`config.mk`:
```
export PLATFORM = asap7
export DESIGN_NAME = gnn_layer_seq_flat
export DESIGN_NICKNAME = d
export VERILOG_FILES = /design/src/rtl/gnn_layer_seq_pkg.sv /design/src/rtl/gnn_layer_seq_if.sv /design/src/rtl/gnn_row_mac.sv /design/src/rtl/gnn_layer_seq.sv /design/src/flat_wrapper.sv
export SDC_FILE = /design/constraint.sdc
export NUM_CORES = 2
export LEC_CHECK = 0
export BUFFER_PORTS_ARGS = -buffer_cell BUFx3_ASAP7_75t_R
export CORE_MARGIN = 0.5
export CORE_UTILIZATION = 50
export CORNER = BC
export CTS_CLUSTER_DIAMETER = 8
export DETAILED_ROUTE_END_ITERATION = 10
export PLACE_DENSITY = 0.66
export SKIP_LAST_GASP = 1
export SYNTH_ARGS = -nofsm -noshare
export SYNTH_HDL_FRONTEND = slang
export SYNTH_SLANG_ARGS = --single-unit
```
`constraint.sdc`:
```
# times in ps, capacitances in fF
create_clock -name clk -period 1920 [get_ports clk]
set_input_delay 0 -clock clk [delete_from_list [all_inputs] [get_ports clk]]
set_output_delay 0 -clock clk [all_outputs]
set_load 3 [all_outputs]
```
`src/rtl/gnn_layer_seq_pkg.sv`:
```
// Shared types and width/clamp helpers for the sequential two-layer graph engine.
// Clamping helpers are only referenced when GNN_SAT_EN is defined.
package gnn_pkg;

    typedef enum logic [1:0] {
        IDLE = 2'd0,
        L1   = 2'd1,
        L2   = 2'd2,
        DONE = 2'd3
    } state_t;

    // Aggregated input feature width: room for N_NODES additions.
    function automatic int calc_aw(input int iw, input int n_nodes);
        return iw + $clog2(n_nodes);
    endfunction

    // Full-precision dot-product width for n_terms products of aw x ww.
    function automatic int calc_pw(input int aw, input int ww, input int n_terms);
        return aw + ww + $clog2(n_terms) + 1;
    endfunction

    // Aggregated hidden width; the extra bit makes the unsigned sum signed.
    function automatic int calc_haw(input int hw, input int n_nodes);
        return hw + $clog2(n_nodes) + 1;
    endfunction

    function automatic int calc_yfw(input int hw, input int ww, input int n_nodes, input int n_hid);
        return calc_pw(calc_haw(hw, n_nodes), ww, n_hid);
    endfunction

    function automatic logic signed [63:0] sat_u(input logic signed [63:0] v, input int w);
        logic signed [63:0] max_v;
        max_v = (64'sd1 <<< w) - 64'sd1;
        if (v < 64'sd0) return 64'sd0;
        if (v > max_v) return max_v;
        return v;
    endfunction

    function automatic logic signed [63:0] sat_s(input logic signed [63:0] v, input int w);
        logic signed [63:0] max_v;
        logic signed [63:0] min_v;
        max_v = (64'sd1 <<< (w - 1)) - 64'sd1;
        min_v = -(64'sd1 <<< (w - 1));
        if (v > max_v) return max_v;
        if (v < min_v) return min_v;
        return v;
    endfunction

endpackage

```
`src/rtl/gnn_layer_seq_if.sv`:
```
// Job bundle and result handshake of gnn_layer_seq.
// Both sides use valid/ready: a transfer happens on a clock edge where valid and ready are both high.
interface gnn_layer_seq_if #(
    parameter int N_NODES = 4,
    parameter int N_IN    = 4,
    parameter int N_HID   = 4,
    parameter int N_OUT   = 2,
    parameter int IW      = 5,
    parameter int WW      = 5,
    parameter int OW      = 21
) ();
    logic                          in_valid;
    logic                          in_ready;
    logic [N_NODES*N_IN*IW-1:0]    x;
    logic [N_HID*N_IN*WW-1:0]      w1;
    logic [N_OUT*N_HID*WW-1:0]     w2;
    logic [N_NODES*N_NODES-1:0]    adj;
    logic                          out_valid;
    logic                          out_ready;
    logic [N_NODES*N_OUT*OW-1:0]   y;

    modport master (
        output in_valid, x, w1, w2, adj, out_ready,
        input  in_ready, out_valid, y
    );

    modport slave (
        input  in_valid, x, w1, w2, adj, out_ready,
        output in_ready, out_valid, y
    );
endinterface

```
`src/rtl/gnn_row_mac.sv`:
```
// Signed dot product of one aggregated vector with one weight row, kept at full precision.
module gnn_row_mac
    import gnn_pkg::*;
#(
    parameter int N_TERMS = 4,
    parameter int AWID    = 7,
    parameter int WWID    = 5,
    localparam int DWID   = calc_pw(AWID, WWID, N_TERMS)
) (
    input  logic [N_TERMS*AWID-1:0] i_vec,
    input  logic [N_TERMS*WWID-1:0] i_wrow,
    output logic signed [DWID-1:0]  o_dot
);
    always_comb begin
        o_dot = '0;
        for (int t = 0; t < N_TERMS; t++) begin
            o_dot = o_dot + DWID'($signed(i_vec[t*AWID +: AWID])) *
                            DWID'($signed(i_wrow[t*WWID +: WWID]));
        end
    end
endmodule

```
`src/rtl/gnn_layer_seq.sv`:
```
// Sequential two-layer graph network: one node per cycle through L1 (aggregate, dense, ReLU) then L2.
// Optional GNN_SAT_EN clamps hidden and output values instead of truncating them.
module gnn_layer_seq
    import gnn_pkg::*;
#(
    parameter int N_NODES = 4,
    parameter int N_IN    = 4,
    parameter int N_HID   = 4,
    parameter int N_OUT   = 2,
    parameter int IW      = 5,
    parameter int WW      = 5,
    parameter int HW      = 13,
    parameter int OW      = 21
) (
    input  logic           clk,
    input  logic           rst,
    gnn_layer_seq_if.slave bus,
    output state_t         o_state
);
    localparam int AW  = calc_aw(IW, N_NODES);
    localparam int HAW = calc_haw(HW, N_NODES);
    localparam int PW1 = calc_pw(AW, WW, N_IN);
    localparam int YFW = calc_yfw(HW, WW, N_NODES, N_HID);
    localparam int CW  = (N_NODES > 1) ? $clog2(N_NODES) : 1;

    state_t                        r_state;
    state_t                        w_state_nxt;
    logic [CW-1:0]                 r_cnt;
    logic [N_NODES*N_IN*IW-1:0]    r_x;
    logic [N_HID*N_IN*WW-1:0]      r_w1;
    logic [N_OUT*N_HID*WW-1:0]     r_w2;
    logic [N_NODES*N_NODES-1:0]    r_adj;
    logic [N_NODES*N_HID*HW-1:0]   r_h;
    logic [N_NODES*N_OUT*OW-1:0]   r_y;

    logic                          w_in_ready;
    logic                          w_out_valid;
    logic                          w_accept;
    logic                          w_last;
    logic [N_IN*AW-1:0]            w_agg1;
    logic [N_HID*HAW-1:0]          w_agg2;
    logic signed [PW1-1:0]         w_dot1 [N_HID];
    logic signed [YFW-1:0]         w_dot2 [N_OUT];
    logic [N_HID*HW-1:0]           w_h_row;
    logic [N_OUT*OW-1:0]           w_y_row;

    assign w_last   = (r_cnt == CW'(N_NODES - 1));
    assign w_accept = bus.in_valid && w_in_ready;

    // ---------------- FSM ----------------
    always_ff @(posedge clk) begin
        if (rst) r_state <= IDLE;
        else     r_state <= w_state_nxt;
    end

    always_comb begin
        w_state_nxt = r_state;
        case (r_state)
            IDLE:    if (bus.in_valid)  w_state_nxt = L1;
            L1:      if (w_last)        w_state_nxt = L2;
            L2:      if (w_last)        w_state_nxt = DONE;
            DONE:    if (bus.out_ready) w_state_nxt = IDLE;
            default:                    w_state_nxt = IDLE;
        endcase
    end

    always_comb begin
        w_in_ready  = (r_state == IDLE);
        w_out_valid = (r_state == DONE);
    end

    assign bus.in_ready  = w_in_ready;
    assign bus.out_valid = w_out_valid;
    assign bus.y         = r_y;
    assign o_state       = r_state;

    // ---------------- Aggregation over the current node's adjacency row ----------------
    always_comb begin
        logic signed [AW-1:0] acc;
        w_agg1 = '0;
        for (int i = 0; i < N_IN; i++) begin
            acc = '0;
            for (int j = 0; j < N_NODES; j++) begin
                if (r_adj[int'(r_cnt)*N_NODES + j])
                    acc = acc + AW'($signed(r_x[(j*N_IN + i)*IW +: IW]));
            end
            w_agg1[i*AW +: AW] = acc;
        end
    end

    // Hidden values are non-negative, so they are zero-extended before the signed sum.
    always_comb begin
        logic signed [HAW-1:0] acc;
        w_agg2 = '0;
        for (int k = 0; k < N_HID; k++) begin
            acc = '0;
            for (int j = 0; j < N_NODES; j++) begin
                if (r_adj[int'(r_cnt)*N_NODES + j])
                    acc = acc + $signed(HAW'(r_h[(j*N_HID + k)*HW +: HW]));
            end
            w_agg2[k*HAW +: HAW] = acc;
        end
    end

    // ---------------- Dense rows ----------------
    for (genvar k = 0; k < N_HID; k++) begin : g_l1_mac
        gnn_row_mac #(
            .N_TERMS (N_IN),
            .AWID    (AW),
            .WWID    (WW)
        ) u_mac (
            .i_vec  (w_agg1),
            .i_wrow (r_w1[k*N_IN*WW +: N_IN*WW]),
            .o_dot  (w_dot1[k])
        );
    end

    for (genvar o = 0; o < N_OUT; o++) begin : g_l2_mac
        gnn_row_mac #(
            .N_TERMS (N_HID),
            .AWID    (HAW),
            .WWID    (WW)
        ) u_mac (
            .i_vec  (w_agg2),
            .i_wrow (r_w2[o*N_HID*WW +: N_HID*WW]),
            .o_dot  (w_dot2[o])
        );
    end

    // ---------------- ReLU and single narrowing at store time ----------------
    always_comb begin
        logic signed [63:0] v;
        w_h_row = '0;
        for (int k = 0; k < N_HID; k++) begin
            v = 64'(w_dot1[k]);
            if (v < 64'sd0) v = 64'sd0;
`ifdef GNN_SAT_EN
            v = sat_u(v, HW);
`endif
            w_h_row[k*HW +: HW] = v[HW-1:0];
        end
    end

    always_comb begin
        logic signed [63:0] v;
        w_y_row = '0;
        for (int o = 0; o < N_OUT; o++) begin
            v = 64'(w_dot2[o]);
`ifdef GNN_SAT_EN
            v = sat_s(v, OW);
`endif
            w_y_row[o*OW +: OW] = v[OW-1:0];
        end
    end

    // ---------------- Datapath registers ----------------
    always_ff @(posedge clk) begin
        if (rst) begin
            r_cnt <= '0;
            r_x   <= '0;
            r_w1  <= '0;
            r_w2  <= '0;
            r_adj <= '0;
            r_h   <= '0;
            r_y   <= '0;
        end else begin
            case (r_state)
                IDLE: begin
                    if (w_accept) begin
                        r_x   <= bus.x;
                        r_w1  <= bus.w1;
                        r_w2  <= bus.w2;
                        r_adj <= bus.adj;
                        r_cnt <= '0;
                    end
                end
                L1: begin
                    r_h[int'(r_cnt)*N_HID*HW +: N_HID*HW] <= w_h_row;
                    r_cnt <= w_last ? '0 : r_cnt + CW'(1);
                end
                L2: begin
                    r_y[int'(r_cnt)*N_OUT*OW +: N_OUT*OW] <= w_y_row;
                    r_cnt <= w_last ? '0 : r_cnt + CW'(1);
                end
                default: ;
            endcase
        end
    end

endmodule
```
`src/flat_wrapper.sv`:
```
// flat-port wrapper written by rule: the top's interface ports become plain ports
module gnn_layer_seq_flat import gnn_pkg::*;
#(
    parameter int N_NODES = 4,
    parameter int N_IN    = 4,
    parameter int N_HID   = 4,
    parameter int N_OUT   = 2,
    parameter int IW      = 5,
    parameter int WW      = 5,
    parameter int HW      = 13,
    parameter int OW      = 21
)
  (clk, rst, o_state, bus_in_valid, bus_x, bus_w1, bus_w2, bus_adj, bus_out_ready, bus_in_ready, bus_out_valid, bus_y);
  gnn_layer_seq_if #(.N_NODES(N_NODES), .N_IN(N_IN), .N_HID(N_HID), .N_OUT(N_OUT), .IW(IW), .WW(WW), .OW(OW)) bus_i ();
  input  logic clk;
  input  logic rst;
  output state_t o_state;
  input wire logic [$bits(bus_i.in_valid)-1:0] bus_in_valid;
  input wire logic [$bits(bus_i.x)-1:0] bus_x;
  input wire logic [$bits(bus_i.w1)-1:0] bus_w1;
  input wire logic [$bits(bus_i.w2)-1:0] bus_w2;
  input wire logic [$bits(bus_i.adj)-1:0] bus_adj;
  input wire logic [$bits(bus_i.out_ready)-1:0] bus_out_ready;
  output wire logic [$bits(bus_i.in_ready)-1:0] bus_in_ready;
  output wire logic [$bits(bus_i.out_valid)-1:0] bus_out_valid;
  output wire logic [$bits(bus_i.y)-1:0] bus_y;
  assign bus_i.in_valid = bus_in_valid;
  assign bus_i.x = bus_x;
  assign bus_i.w1 = bus_w1;
  assign bus_i.w2 = bus_w2;
  assign bus_i.adj = bus_adj;
  assign bus_i.out_ready = bus_out_ready;
  assign bus_in_ready = bus_i.in_ready;
  assign bus_out_valid = bus_i.out_valid;
  assign bus_y = bus_i.y;
  gnn_layer_seq #(.N_NODES(N_NODES), .N_IN(N_IN), .N_HID(N_HID), .N_OUT(N_OUT), .IW(IW), .WW(WW), .HW(HW), .OW(OW)) u_core (.clk(clk), .rst(rst), .bus(bus_i), .o_state(o_state));
endmodule
```
==> flow_summary.yaml <==
placement:
  dp_hpwl_mm: 25.8
  io_buffers: 391
  dp_slack_ps: 269
  globalplace.congestion: 0.636
clocking:
  cts_sinks: 596
  clk_pin_slew_ps: 13
  postCtsSetupRepairBufs: 0
  cts_tree: "built"
  clkLatencyLatePin_ps: 85
  cts-resized-gates: 0
  root_buffer: "BUFx16f"
  clockBufferDepth: 3
  numCtsBuffers: 73
  h-tree-depth: 3
synthesis:
  yosys_warnings: 1
  synth_async_sr_flop_share_pct: 0
  ys_ff_latch: 596
  avgSynthCellArea_um2: 0.115
  synth_area_mm2: 0.00118
  syn_nets: 11700
  seq_area_frac_synth_pct: 14.8
  synthFlopType: "DFFHQNx1"
  ys_types: 55
  syn_inst: 10200
timing:
  setup_slack_ps: 251
  setup_violations: 0
  finClkSkew_ps: 15.8
  rsz0062_at_grt: "false"
  fin_crit_sh_pct: 86.9
  tns_ps: 0
  finalCriticalPeriod_ps: 1669
  hold_viol_final: 0
  maxSlewViolCount: 98
  relSlewSlack_pct: -17.0
  worst_pin_slew_ps: 374
  timing.fmax_mhz: 599
floorplanning:
  dieArea_mm2: 0.00245
  rows: 179
  start_util_pct: 50.3
  core_area_mm2: 0.00234
  fp.dieH_um: 49.5
  ioPinCount: 392
  die_w_um: 49.5
power:
  ir_worst_vdd_uv: 5580
  leakage_nw: 958
  power_density_mw_per_mm2: 4510
layout:
  fin_nets: 13100
  layout_common_cells: "INVx1, BUFx2, FAx1"
  syn_to_final_growth_pct: 13.9
  drive_gt1_share_pct: 40.5
  diodes: 0
  final_common_cell: "INVx1"
routing:
  vias: 95600
  drtIter0Drc: 2540
  drcViolationCount: 0
  dr.pass1.iters: 5
  wl_mm: 35.6
  viasPerCell: 7.89
  drt-wirelength-per-cell_um: 2.93
  ant_nets: 0
setup_path:
  critPathMaxFanout: 33
  cp-start-kind: "register"
  crit_type: "register to register"
  cp_num_buf_inv: 9
  required_ps: 1986
  startpoint: "u_core.r_cnt[1]"
  cp-end-kind: "register"
  slowest_delay_ps: 182
  arrival_ps: 1735
  worstReg2RegStart: "u_core.r_cnt[1]"
  slowest_stage: "FAx1"
  critPathMostFrequentCell: "FAx1"
  crit_family: "adder cells"
outcome:
  violations: "slew limit"
  outcome: "finished, violations left"
global_routing:
  grt_max_degree: 147
  overflow: 0
  grt_first_pass_wirelength_mm: 52.1
  grt_pass1_vias: 89300
  grtUsageTotal_pct: 17.3
min_path:
  min-delay-start: "bus_w1[62]"
  hold_path_class: "input pin to register"
flow_run:
  maxCapViolations: 0
power breakdown:
group	switching [W]	leakage, nW	internal (W)	total (W)
clock	0.000309	41.3	0.000549	0.000858
combinational	0.00283	819	0.00174	0.00457
sequential	0.0000797	97.4	0.000527	0.000607
total	0.00322	958	0.00282	0.00604
synthesized netlist by cell type (2+ instances only):
cell type	instances	area, µm²
INVx1	2022	88.4
FAx1	1223	250
NOR2x1	812	71.0
BUFx2	653	47.6
NAND2x1	634	55.5
DFFHQNx1	596	174
OA211x2	560	65.3
AND2x2	480	42.0
AO21x1	455	39.8
OR2x2	455	39.8
XNOR2x2	438	70.2
OA21x2	238	24.3
OR3x1	238	20.8
AND3x1	197	17.2
MAJx2	159	20.9
XOR2x2	155	24.9
AOI21x1	119	13.9
OR4x1	117	11.9
OAI21x1	97	11.3
AND4x1	93	9.49
AO221x1	46	6.71
NAND3x1	39	6.25
AOI211x1	36	6.30
OR5x1	35	4.08
AO32x1	33	3.85
AOI22x1	33	4.81
AO211x2	31	7.23
AO22x1	31	4.07
AO31x2	30	7.00
AND5x1	27	3.15
OAI22x1	27	3.94
NOR3x1	23	3.69
OA31x2	21	4.59
BUFx3	16	1.40
OA22x2	16	2.33
AOI221x1	12	2.45
BUFx6f	7	1.02
OA33x2	6	0.875
XNOR2x1	5	0.875
NAND2x2	4	0.583
AO21x2	3	0.306
AO222x2	3	0.525
BUFx4f	3	0.350
OA221x2	2	0.467
OA222x2	2	0.350
layer usage:
layer  part of all wire, %  up-vias  wire length [µm]  GRT usage [%]
M1                       -    32500                 -              -
M2                      29    54200             10400           35.8
M3                      53     8020             18800           38.2
M4                      14      909              4890           5.00
M5                     4.4        9              1550           4.67
M6                   0.022        0                 8              0
M7                       0        -                 0              0
worst min-delay path: cells and delay by family:
kind	cells	cell delay, ps
buffers and inverters	7	86
AOI/OAI and AO/OA	1	21
logic make-up after synthesis:
| group | synth area share (%) |
|---|---|
| AND/OR/NAND/NOR | 24.3 |
| buffers and inverters | 11.8 |
| AO/OA/AOI/OAI | 17.9 |
| adder cells (fa/ha/maj) | 23.0 |
| XOR/XNOR | 8.16 |
| flip-flops | 14.8 |
area by class of cell:
type | count | area, µm²
clock buffer | 82 | 32.8
clock inverter | 52 | 15.6
fill | 11400 | 1000
inverter | 2024 | 88.6
multi-input combinational | 6942 | 864
sequential | 596 | 174
tap | 448 | 13.1
timing repair buffer | 1985 | 152
per-stage QoR:
stage                     hold slack (ps)  cells  util (%)  instance area [µm²]  power [W]
after CTS                          0.0397  12100      57.2                 1340    0.00601
after floorplan                      9.54  10200         -                 1180    0.00431
after global routing                 12.5  12100      57.2                 1340    0.00621
after detailed placement             21.6  10500      50.4                 1180    0.00509
final                                20.8  12100      57.2                 1340    0.00604
after global placement               21.5  10500      50.4                 1180    0.00505
worst paths after layout:
kind,end,slack (ps),cells after the start
max,u_core.bus.y[20],251,47
min,u_core.r_w1[62],21,8
max reg2reg,u_core.bus.y[20],251,47
min reg2reg,u_core.r_h[182],43,2
sequential cells by signal, indices dropped and copies added (netlist names):
register        flops
u_core.r_h        208
u_core.bus.y      168
u_core.r_w1        80
u_core.r_cnt        2
u_core.r_x         80
u_core.r_adj       16
u_core.o_state      2
u_core.r_w2        40
timing repair:
item | 4_1_cts | 5_1_grt
hold buffers | 1532 | 0
setup endpoints to repair | 0 | 0
endpoints found under the hold margin | 250 | 0
Power figures use the tool's default switching activity.
